File: config.mk
export PLATFORM = ihp-sg13g2
export DESIGN_NAME = univ_shift_reg
export DESIGN_NICKNAME = d
export VERILOG_FILES = /design/src/rtl/univ_shift_reg.sv
export SDC_FILE = /design/constraint.sdc
export NUM_CORES = 1
export LEC_CHECK = 0
export BUFFER_PORTS_ARGS = -buffer_cell sg13g2_buf_4
export CAP_MARGIN = 0
export CORE_AREA = 18 18 81 84
export CTS_CLUSTER_DIAMETER = 120
export CTS_CLUSTER_SIZE = 6
export DETAILED_ROUTE_END_ITERATION = 8
export DIE_AREA = 0 0 99 102
export MAX_ROUTING_LAYER = Metal4
export PLACE_DENSITY_LB_ADDON = 0.12
export RECOVER_POWER = 25
export SYNTH_ARGS = -nofsm -noshare
export SYNTH_HDL_FRONTEND = slang
export SYNTH_SLANG_ARGS = --single-unit
File: constraint.sdc
create_clock -name clk -period 1.03 [get_ports clk]
set_clock_uncertainty 0.15 [all_clocks]
set_input_delay 0.0515 -clock clk [delete_from_list [all_inputs] [get_ports clk]]
set_output_delay 0.0515 -clock clk [all_outputs]
set_load 0.1 [all_outputs]
File: src/rtl/univ_shift_reg.sv
// Universal shift register with an auto-transfer sequencer.
// Manual mode: hold / shift right / shift left / parallel load.
// Auto mode: a start pulse loads d and shifts it out over exactly WIDTH cycles.
// The optional macro SHIFT_ROTATE_EN enables rotate-on-shift, selected by rot.
module univ_shift_reg #(
  parameter int unsigned WIDTH = 4
) (
  input  logic             clk,
  input  logic             clear,
  input  logic             en,
  input  logic [1:0]       mode,
  input  logic             sir,
  input  logic             sil,
  input  logic [WIDTH-1:0] d,
  input  logic             start,
  input  logic             dir,
  input  logic             rot,
  output logic [WIDTH-1:0] q,
  output logic             sor,
  output logic             sol,
  output logic             busy,
  output logic             done
);

  localparam int unsigned CNT_W = $clog2(WIDTH + 1);

  typedef enum logic [1:0] {StIdle, StShift, StDone} state_e;

  state_e             state_q, state_d;
  logic [WIDTH-1:0]   q_q, q_d;
  logic [CNT_W-1:0]   cnt_q, cnt_d;
  logic               dir_q, dir_d;
  logic               busy_q, done_q;
  logic               fill_r, fill_l;
  logic [WIDTH-1:0]   shr, shl;

`ifdef SHIFT_ROTATE_EN
  // With rot set, the bit leaving one end re-enters at the other.
  assign fill_r = rot ? q_q[0]       : sir;
  assign fill_l = rot ? q_q[WIDTH-1] : sil;
`else
  logic unused_rot;
  assign unused_rot = rot;
  assign fill_r = sir;
  assign fill_l = sil;
`endif

  assign shr = {fill_r, q_q[WIDTH-1:1]};
  assign shl = {q_q[WIDTH-2:0], fill_l};

  // Next-state logic: start wins over manual mode in IDLE; SHIFT runs WIDTH cycles.
  always_comb begin
    state_d = state_q;
    q_d     = q_q;
    cnt_d   = cnt_q;
    dir_d   = dir_q;
    unique case (state_q)
      StIdle: begin
        if (start) begin
          q_d     = d;
          dir_d   = dir;
          cnt_d   = '0;
          state_d = StShift;
        end else if (en) begin
          case (mode)
            2'b01:   q_d = shr;
            2'b10:   q_d = shl;
            2'b11:   q_d = d;
            default: q_d = q_q;
          endcase
        end
      end
      StShift: begin
        q_d = dir_q ? shl : shr;
        if (cnt_q == CNT_W'(WIDTH - 1)) begin
          cnt_d   = '0;
          state_d = StDone;
        end else begin
          cnt_d = cnt_q + CNT_W'(1);
        end
      end
      StDone: begin
        state_d = StIdle;
      end
      default: begin
        state_d = StIdle;
      end
    endcase
  end

  // State, data and status registers; clear wipes everything immediately.
  always_ff @(posedge clk or negedge clear) begin
    if (!clear) begin
      state_q <= StIdle;
      q_q     <= '0;
      cnt_q   <= '0;
      dir_q   <= 1'b0;
      busy_q  <= 1'b0;
      done_q  <= 1'b0;
    end else begin
      state_q <= state_d;
      q_q     <= q_d;
      cnt_q   <= cnt_d;
      dir_q   <= dir_d;
      busy_q  <= (state_d == StShift);
      done_q  <= (state_d == StDone);
    end
  end

  assign q    = q_q;
  assign sor  = q_q[0];
  assign sol  = q_q[WIDTH-1];
  assign busy = busy_q;
  assign done = done_q;

endmodule

File: ihp-sg13g2_excerpts/config.mk
# From ihp-sg13g2/config.mk (excerpt)
# The design's config.mk overrides what is set with ?=.
export DONT_USE_CELLS += \
sg13g2_lgcp_1 \
sg13g2_sighold \
sg13g2_slgcp_1 \
sg13g2_dfrbp_2
export CORE_MARGIN ?= 17.5
export PLACE_DENSITY ?= 0.65
export MIN_ROUTING_LAYER    ?= Metal2
export MAX_ROUTING_LAYER    ?= Metal5
File: ihp-sg13g2_excerpts/tech.lef
# From ihp-sg13g2/lef/sg13g2_tech.lef (excerpt)
LAYER Metal1
  TYPE ROUTING ;
  DIRECTION HORIZONTAL ;
  PITCH 0.42 ;
  WIDTH 0.16 ;
END Metal1
LAYER Metal2
  TYPE ROUTING ;
  DIRECTION VERTICAL ;
  PITCH 0.48 ;
  WIDTH 0.20 ;
END Metal2
LAYER Metal3
  TYPE ROUTING ;
  DIRECTION HORIZONTAL ;
  PITCH 0.42 ;
  WIDTH 0.20 ;
END Metal3
LAYER Metal4
  TYPE ROUTING ;
  DIRECTION VERTICAL ;
  PITCH 0.48 ;
  WIDTH 0.20 ;
END Metal4
LAYER Metal5
  TYPE ROUTING ;
  DIRECTION HORIZONTAL ;
  PITCH 0.42 ;
  WIDTH 0.20 ;
END Metal5
# From ihp-sg13g2/lef/sg13g2_stdcell.lef (excerpt)
SITE CoreSite
  CLASS CORE ;
  SIZE 0.48 BY 3.78 ;
END CoreSite
File: ihp-sg13g2_excerpts/setRC.tcl
# From ihp-sg13g2/setRC.tcl (excerpt)
# Resistance in kohm and capacitance in pF, per um of wire. Final timing uses extracted values instead.
set_layer_rc -layer Metal2 -resistance 2.53519E-03 -capacitance 1.69121E-04
set_layer_rc -layer Metal3 -resistance 1.54329E-03 -capacitance 1.82832E-04
set_layer_rc -layer Metal4 -resistance 6.31424E-04 -capacitance 1.66454E-04
set_layer_rc -layer Metal5 -resistance 6.84051E-04 -capacitance 8.57431E-05
set_wire_rc -signal -resistance 2.07259E-03 -capacitance 1.73072E-04
set_wire_rc -clock -resistance 2.48603E-03 -capacitance 1.44812E-04
File: ihp-sg13g2_excerpts/cells.lib
/* Parts of the Liberty data used for synthesis and timing (excerpt, values as in the source).
   Cells: for some kinds of gate, the type with the most total area after synthesis (run 1). It also
   covers part of the worst setup path after layout (run 1). Some of that path's arcs have their
   delay table, in full. Where several tables fit an arc's edges, the slowest sets its delay; tables
   that set no delay on this path are left out. The other tables are samples, cut to their first
   index points. Other cells, attributes and tables are omitted. */
/* ihp-sg13g2/lib/sg13g2_stdcell_typ_1p20V_25C.lib */
library (sg13g2_stdcell_typ_1p20V_25C) {
  delay_model : table_lookup;
  capacitive_load_unit (1,pf);
  leakage_power_unit : "1pW";
  time_unit : "1ns";
  voltage_unit : "1V";
  nom_temperature : 25;
  nom_voltage : 1.2;
  operating_conditions (sg13g2_stdcell_typ_1p20V_25C) {
    process : 1;
    temperature : 25;
    voltage : 1.2;
  }
  power_lut_template (POWER_7x7ds1) {
    variable_1 : input_transition_time;
    variable_2 : total_output_net_capacitance;
  }
  lu_table_template (TIMING_DELAY_7x7ds1) {
    variable_1 : input_net_transition;
    variable_2 : total_output_net_capacitance;
  }
  power_lut_template (passive_POWER_7x1ds1) {
    variable_1 : input_transition_time;
  }
  cell (sg13g2_a221oi_1) {
    area : 14.5152;
    cell_leakage_power : 157.856;
    pin (Y) {
      direction : "output";
      function : "!((A1*A2)+(B1*B2)+C1)";
      max_capacitance : 0.3;
      timing () {
        related_pin : "C1";
        timing_sense : negative_unate;
        timing_type : combinational;
        when : "(!A1 * !A2 * B1 * !B2)";
        cell_fall (TIMING_DELAY_7x7ds1) {
          index_1 ("0.0186, 0.0966, 0.174, 0.3294, 0.6408, 1.263, 2.5074");
          index_2 ("0.001, 0.0234, 0.039, 0.0648, 0.108, 0.18, 0.3");
          values ( \
            "0.0251661, 0.0766591, 0.111326, 0.168722, 0.264718, 0.424709, 0.691215", \
            "0.0502462, 0.123242, 0.160686, 0.219104, 0.315089, 0.474931, 0.74202", \
            "0.0637931, 0.158347, 0.202122, 0.265656, 0.364101, 0.52419, 0.790467", \
            "0.0815354, 0.211204, 0.267073, 0.344023, 0.454387, 0.620766, 0.887927", \
            "0.104704, 0.288325, 0.364567, 0.465874, 0.603414, 0.796157, 1.0811", \
            "0.132301, 0.394867, 0.504128, 0.643297, 0.830224, 1.07615, 1.41609", \
            "0.161733, 0.529665, 0.689672, 0.893531, 1.15271, 1.49212, 1.93593" \
          );
        }
      }
      internal_power () {
        related_pin : "C1";
        rise_power (POWER_7x7ds1) {
          index_1 ("0.0186, 0.0966, 0.174");
          index_2 ("0.001, 0.0234, 0.039");
          values ( \
            "0.00379407, 0.00411218, 0.00411324", \
            "0.0036482, 0.00386888, 0.00390409", \
            "0.00378523, 0.00387392, 0.00384351" \
          );
        }
      }
    }
    pin (A1) {
      direction : "input";
      capacitance : 0.00296655;
    }
    pin (A2) {
      direction : "input";
      capacitance : 0.00300247;
    }
    pin (B1) {
      direction : "input";
      capacitance : 0.00292453;
    }
    pin (B2) {
      direction : "input";
      capacitance : 0.00302059;
    }
    pin (C1) {
      direction : "input";
      capacitance : 0.0028559;
    }
  }
  cell (sg13g2_dfrbpq_1) {
    area : 48.9888;
    cell_leakage_power : 510.516;
    pin (Q) {
      direction : "output";
      function : "IQ";
      max_capacitance : 0.3;
    }
    pin (CLK) {
      direction : "input";
      capacitance : 0.00276968;
      internal_power () {
        rise_power (passive_POWER_7x1ds1) {
          index_1 ("0.0186, 0.0966");
          values ( \
            "0.0110468, 0.0106605" \
          );
        }
      }
    }
    pin (D) {
      direction : "input";
      capacitance : 0.00141962;
    }
    pin (RESET_B) {
      direction : "input";
      capacitance : 0.00508666;
    }
    ff (IQ,IQN) {
      clear : "RESET_B'";
      clocked_on : "CLK";
      next_state : "D";
    }
  }
  cell (sg13g2_dfrbpq_2) {
    area : 50.8032;
    pin (Q) {
      direction : "output";
      function : "IQ";
      max_capacitance : 0.6;
      timing () {
        related_pin : "CLK";
        timing_sense : non_unate;
        timing_type : rising_edge;
        cell_rise (TIMING_DELAY_7x7ds1) {
          index_1 ("0.0186, 0.0966, 0.174, 0.3294, 0.6408, 1.263, 2.5074");
          index_2 ("0.001, 0.0468, 0.078, 0.1296, 0.216, 0.36, 0.6");
          values ( \
            "0.167479, 0.239245, 0.282804, 0.354412, 0.474129, 0.673521, 1.006", \
            "0.205028, 0.276785, 0.320311, 0.392013, 0.511729, 0.711206, 1.04357", \
            "0.230715, 0.302456, 0.345941, 0.417511, 0.537241, 0.736556, 1.0695", \
            "0.269105, 0.340814, 0.384362, 0.455974, 0.575667, 0.774967, 1.10725", \
            "0.3243, 0.396061, 0.439583, 0.511148, 0.630938, 0.830225, 1.16242", \
            "0.400433, 0.47233, 0.515871, 0.587529, 0.707205, 0.906748, 1.23883", \
            "0.502744, 0.575123, 0.618683, 0.690349, 0.810033, 1.00941, 1.34157" \
          );
        }
      }
    }
    pin (CLK) {
      direction : "input";
      capacitance : 0.00277906;
    }
    pin (D) {
      direction : "input";
      capacitance : 0.00142328;
    }
    pin (RESET_B) {
      direction : "input";
      capacitance : 0.00513072;
    }
    ff (IQ,IQN) {
      clear : "RESET_B'";
      clocked_on : "CLK";
      next_state : "D";
    }
  }
  cell (sg13g2_mux2_1) {
    area : 18.144;
    cell_leakage_power : 246.339;
    pin (X) {
      direction : "output";
      function : "(!S*A0)+(S*A1)";
      max_capacitance : 0.3;
    }
    pin (A0) {
      direction : "input";
      capacitance : 0.00278055;
    }
    pin (A1) {
      direction : "input";
      capacitance : 0.00288461;
    }
    pin (S) {
      direction : "input";
      capacitance : 0.00505031;
    }
  }
  cell (sg13g2_nor2_1) {
    area : 7.2576;
    cell_leakage_power : 82.9235;
    pin (Y) {
      direction : "output";
      function : "!(A+B)";
      max_capacitance : 0.3;
    }
    pin (A) {
      direction : "input";
      capacitance : 0.00304068;
    }
    pin (B) {
      direction : "input";
      capacitance : 0.00291906;
    }
  }
  cell (sg13g2_o21ai_1) {
    area : 9.072;
    cell_leakage_power : 126.64;
    pin (Y) {
      direction : "output";
      function : "!((A1+A2)*B1)";
      max_capacitance : 0.3;
    }
    pin (A1) {
      direction : "input";
      capacitance : 0.00337155;
    }
    pin (A2) {
      direction : "input";
      capacitance : 0.0033406;
    }
    pin (B1) {
      direction : "input";
      capacitance : 0.00320963;
    }
  }
}
; Cells and area after synthesis (run 1), for the excerpt's cell types
[synth_cell_usage]
columns = cell_type, count, total_area_um2
row1 = dfrbpq_1, 10, 489.9
row2 = a221oi_1, 8, 116.1
row3 = mux2_1, 4, 72.6
row4 = nor2_1, 8, 58.1
row5 = o21ai_1, 3, 27.2
row6 = types not in the excerpt (16), 33, 315.6
row7 = total, 66, 1079.5

; Slew, load and delay along the final worst setup path (run 1)
; Extracted parasitics: loads include the wires, and delays are computed at the effective capacitance, not at the whole load.
[layout_launch]
path_kind = register -> register
launch_clk_at_ns = 0.1661
[layout_arcs]
columns = cell_type, arc, edge_in_out, wire_delay_in_ns, in_slew_ns, fanout, output_load_pF, arc_delay_ns, out_arrival_ns
row1 = dfrbpq_2, CLK to Q, rise to rise, 0.0000, 0.0621, 6, 0.0266, 0.2284, 0.3945
row2 = nor2b_2, B_N to Y, rise to rise, 0.0001, 0.0654, 3, 0.0117, 0.1329, 0.5275
row3 = a221oi_1, C1 to Y, rise to fall, 0.0002, 0.0712, 1, 0.0073, 0.0607, 0.5884
row4 = a221oi_1, A1 to Y, fall to rise, 0.0001, 0.0906, 1, 0.0080, 0.1963, 0.7848
row5 = a21o_1, B1 to X, rise to rise, 0.0001, 0.1642, 1, 0.0031, 0.1121, 0.8970
[layout_path_end]
arrival_time_ns = 0.8971
required_ns = 0.9312
path_slack_ns = 0.0341

==> run metrics, run 1 <==
final WL=2320 um; most frequent cells in the layout=buf_4 (18), nor2_1 (8), a221oi_1 (8); CTS clk-pin slew, worst paths=approximately 0.06 ns; commonest non-fill, non-tap cell in the layout=buf_4; CTS root buf=buf_2; via/cell ratio=5.66; register bit total from synthesis=10; DRT iter0 DRCs=33; Fin. Hold Viols=0; Routed Antenna Nets=0; initial antenna violation count=0; vias in the first global route=595; average wire per standard cell=23.9 um; gr usage total=0.0479; first-pass GRT wire length=around 3700 um; Core Rows=17; Critical Path RT=0.93 ns; Worst path max stage delay=0.23 ns; CP max-delay cell=dfrbpq_2; pin count of the biggest net entering global routing=9; die width=just under 100 um; Placed Area=1370 um2; H-tree levels=1; drt pass-1 iters=4; share of layout cells above drive strength 1=0.340; hpwl dp=approximately 1900 um; post-route cell area=between 1000 and 1500 um2; Worst Setup End Kind=flop; core area=4010 um2; Diodes inserted=0; die height=102 um; sum of negative setup slack=0 ns; post-synth cell types=21; fmax=1000 MHz; final total power=about 0.0023 W; area grow syn2layout=37.6%; Placer Congestion=0.556; clock sinks=10; area of the multi-input gates=535 um2; fin. max-slew vios=0; cell leakage power=164 nW; Residual DRC=0; Pwr Density=1550 nW/um2; CTS tree=built; post-CTS sizing=0; Max rail drop VDD=roughly 0.011 V; CP max FO=6; Post-Syn Area=1080 um2; syn_nets=80; Syn Area/Cell=about 16 um2; max-fanout violation count=0; Cells after Synth=66; Tmin final=approximately 1 ns; worst skew pair latency=about 0.17 ns; CTS Buffer Depth=2; IO buf count=20; CP cell instances=nor2b_2 > a221oi_1 > a221oi_1 > a21o_1; WP data arrival=0.90 ns; Final setup viols=0; Worst Tran Pin Value=around 0.21 ns; run status=finished clean; post-layout util=0.371; number of max-cap violations=0; Rel. slew slack=0.915; startpoint type of the worst setup path=flop; # nets final=112; Sequential cell area=499 um2; vias=549; sequential element share of the synthesized area=0.454; WHS=0.0101 ns; Num CTS Buffers=3; total die area=roughly 10,000 um2; Hold Path Class=primary input to flop; cell mode on critical path=a221oi_1; Setup CP Type=flop to flop; IO Count=22; Initial Util=0.269; fillcell total=271; final worst-path cycle share=0.967; gr ovfl total=0; Ys Warns=1; Tapcells=0
==> final timing paths <==
check	depth (start not counted)	end	slack, ns	from
max in group asynchronous	3	q[0]	0.14	clear
min in group asynchronous	2	done	0.37	clear
max reg2reg	4	q[2]	0.03	state_q[0]
min	3	q[1]	0.01	d[1]
max	4	q[2]	0.03	state_q[0]
min reg2reg	1	done	0.13	cnt_q[2]
==> final cells by class <==
| type | instances | share of cell area |
|---|---|---|
| flip-flops and latches | 10 | 0.336 |
| multi-input cells | 49 | 0.360 |
| clock buffers | 4 | 0.0232 |
| repair buffers | 30 | 0.266 |
| inverters | 4 | 0.0147 |
==> critical path, delay by kind of cell (launching register included) <==
| kind | cells | cell delay, ns |
|---|---|---|
| DFF | 1 | 0.23 |
| AOI/OAI and AO/OA | 3 | 0.37 |
| and+or+nand+nor | 1 | 0.13 |
==> metrics by stage <==
step | cells | setup slack, ns
floorplan | 66 | -0.0671
global placement | 86 | 0.0582
detailed placement | 86 | 0.0774
CTS | 95 | 0.0530
global route | 97 | -0.0399
finish | 97 | 0.0341
==> cells by family (layout without fill, tap and decap cells) <==
family,after synthesis,after routing,synth area share
AND/OR/NAND/NOR,24,24,0.195
AO/OA/AOI/OAI,21,21,0.229
flip-flops,10,10,0.454
buffers and inverters,7,38,0.0555
multiplexers,4,4,0.0672
==> registers in the layout, summed over array words and instances (netlist names) <==
| name | flops |
|---|---|
| cnt_q | 3 |
| q | 4 |
| state_q | 1 |
| dir_q | 1 |
| done | 1 |
==> cell usage after synthesis <==
master,instances,area share
a221oi_1,8,0.11
buf_1,2,0.013
a21oi_1,6,0.050
buf_8,1,0.022
a22oi_1,2,0.020
nor2_2,1,0.010
mux2_1,4,0.067
o21ai_1,3,0.025
nand2b_1,2,0.017
inv_1,4,0.020
nor3_1,1,0.0084
a21o_1,1,0.012
dfrbpq_1,10,0.45
nand2_1,3,0.020
or2_1,2,0.017
nor2_1,8,0.054
nand3_1,1,0.0084
and2_1,1,0.0084
nor2b_2,3,0.035
a21o_2,1,0.013
nor2b_1,2,0.017
==> per-layer routing <==
metal | track usage | wire length, um
Metal2 | 0.0921 | 1380
Metal3 | 0.0509 | 900
Metal5 | - | 0
Metal4 | 0 | 34
==> what timing repair did <==
action / in CTS / in global routing
endpoints found under the setup margin: 0 / 1
hold buffers: 5 / 0
setup buffers: 0 / 2
endpoints found under the hold margin: 8 / 0
==> report_power, final <==
group / internal (W) / total, W / switching, W
Clock: 0.0000688 / 0.000154 / 0.0000854
Combinational: 0.000431 / 0.00124 / 0.000806
Sequential: 0.000786 / 0.000910 / 0.000125
Note: power is estimated with default switching activity, not from simulation.
==> run 2, diff against run 1 <==
--- a/config.mk
+++ b/config.mk
@@ -14,7 +14,7 @@
 export DIE_AREA = 0 0 99 102
 export MAX_ROUTING_LAYER = Metal4
 export PLACE_DENSITY_LB_ADDON = 0.12
-export RECOVER_POWER = 25
+export RECOVER_POWER = 50
 export SYNTH_ARGS = -nofsm -noshare
 export SYNTH_HDL_FRONTEND = slang
 export SYNTH_SLANG_ARGS = --single-unit
==> run 2 against run 1 <==
  * Total power decreased by 2.4%
  * Global-route usage is the same
  * Final area decreased by 2.2%
  * Critical path type unchanged
  * First-iteration DRC count shrank 6.1%
  * Non-clock buffer count did not move
  * Via count is 0.91% lower
  * Worst hold slack about the same
  * Worst setup slack better by 0.0051 ns
==> run metrics, run 2 (same netlist as run 1, synthesis figures left out) <==
vias in the first global route=595 (unchanged); Tapcells=0 (unchanged); # nets final=112 (unchanged); crit path launch=state_q[0] (unchanged); Max rail drop VDD=0.0105 V (about the same); CTS clk-pin slew, worst paths=0.06 ns (about the same); most frequent cells in the layout=buf_4 (12), buf_2 (10), nor2_1 (8), a221oi_1 (8), buf_1 (7) (was buf_4 (18), nor2_1 (8), a221oi_1 (8)); fmax=1010 MHz (was 1000 MHz); max reg flops=4 (unchanged); reg2reg start=state_q[0] (unchanged); Diodes inserted=0 (unchanged); final total power=0.00225 W (was 0.00230 W); die height=102 um (unchanged); Num CTS Buffers=3 (unchanged); initial antenna violation count=0 (unchanged); Tmin final=0.991 ns (was 0.996 ns); vias=544 (was 549); placed cells=86 (unchanged); Cell Count, Final, Fillers Out=97 (unchanged); IO buf count=20 (unchanged); Residual DRC=0 (unchanged); share of layout cells above drive strength 1=0.340 (unchanged); run status=finished clean (unchanged); Initial Util=0.269 (unchanged); pin count of the biggest net entering global routing=9 (unchanged); Fin. Hold Viols=0 (unchanged); number of max-cap violations=0 (unchanged); H-tree levels=1 (unchanged); CP max FO=6 (unchanged); Pwr Density=1550 nW/um2 (about the same); average wire per standard cell=24.1 um (was 23.9 um); CTS tree=built (unchanged); final WL=2340 um (was 2320 um); Rel. slew slack=0.914 (was 0.915); CTS root buf=buf_2 (unchanged); Worst path max stage delay=0.23 ns (about the same); Final setup viols=0 (unchanged); max-fanout violation count=0 (unchanged); WP data arrival=0.89 ns (was 0.90 ns); Core Rows=17 (unchanged); area grow syn2layout=34.6% (was 37.6%); CTS Buffer Depth=2 (unchanged); die width=99 um (unchanged); IO Count=22 (unchanged); worst skew pair latency=0.17 ns (about the same); gr ovfl total=0 (unchanged); via/cell ratio=5.61 (was 5.66); gr usage total=0.0479 (unchanged); drt pass-1 iters=4 (unchanged); hpwl dp=1860 um (unchanged); first-pass GRT wire length=3740 um (unchanged); total die area=10,100 um2 (unchanged); fillcell total=277 (was 271); Critical Path RT=0.93 ns (about the same); clock sinks=10 (unchanged); Setup CP Type=flop to flop (unchanged); sum of negative setup slack=0 ns (unchanged); final worst-path cycle share=0.962 (was 0.967); Routed Antenna Nets=0 (unchanged); Hold Path Class=primary input to flop (unchanged); startpoint type of the worst setup path=flop (unchanged); Worst Setup End Kind=flop (unchanged); CP cell instances=nor2b_2 > a221oi_1 > a221oi_1 > a21o_1 (unchanged); DRT iter0 DRCs=31 (was 33); cell leakage power=165 nW (was 164 nW); commonest non-fill, non-tap cell in the layout=buf_4 (unchanged); hold_sp=d[1] (unchanged); core area=4010 um2 (unchanged); CP max-delay cell=dfrbpq_2 (unchanged); Worst Tran Pin Value=0.215 ns (was 0.214 ns); cell mode on critical path=a221oi_1 (unchanged); fin. max-slew vios=0 (unchanged); Placer Congestion=0.556 (unchanged)
[run 2: timing repair]
action	CTS	global route
hold buffers	5	0
gates resized for setup	0	0
setup buffers	0	2
endpoints found under the hold margin	8	0
endpoints found under the setup margin	0	1
[run 2: power breakdown]
group	switching [W]	total [W]	internal [W]
sequential	0.000121	0.000906	0.000785
combinational	0.000806	0.00118	0.000379
clock	0.0000853	0.000154	0.0000688
total	0.00101	0.00225	0.00123
[run 2: path summary, 6_finish.rpt]
| path | endpoint | slack [ns] | cells past startpoint |
|---|---|---|---|
| worst max-delay path | q[2] | 0.04 | 4 |
| worst min-delay path | q[1] | 0.01 | 3 |
| worst max register to register | q[2] | 0.04 | 4 |
| worst min register to register | done | 0.13 | 1 |
| max in group asynchronous | q[0] | 0.14 | 3 |
| min in group asynchronous | done | 0.37 | 2 |
[run 2: cell type report]
cell class / instances / area [um2] / share of cell area
inverters: 4 / 21.8 / 0.0150
multi-input cells: 49 / 535 / 0.368
clock buffers: 4 / 34.5 / 0.0237
repair buffers: 30 / 363 / 0.250
flip-flops and latches: 10 / 499 / 0.343
[run 2: metal layers]
layer | track usage | routed length (um) | up-vias
Metal1 | - | - | 307
Metal2 | 0.0921 | 1410 | 230
Metal3 | 0.0509 | 901 | 7
Metal4 | 0 | 32 | 0
Metal5 | - | 0 | -
[run 2: critical path, delay by kind of cell (launching register included)]
kind	cells	cell delay, ns
compound gates	3	0.37
flops	1	0.23
simple gates	1	0.13
[run 2: through the flow]
| stage | cell area, um2 | util | setup WS (ns) | hold WS [ns] |
|---|---|---|---|---|
| after floorplan | 1100 | - | -0.0671 | -0.00149 |
| after global placement | 1370 | 0.341 | 0.0582 | 0.101 |
| after detailed placement | 1370 | 0.341 | 0.0774 | 0.0997 |
| after CTS | 1480 | 0.370 | 0.0530 | 0.00740 |
| after global routing | 1450 | 0.362 | -0.0366 | 0.0198 |
| final | 1450 | 0.362 | 0.0392 | 0.0101 |
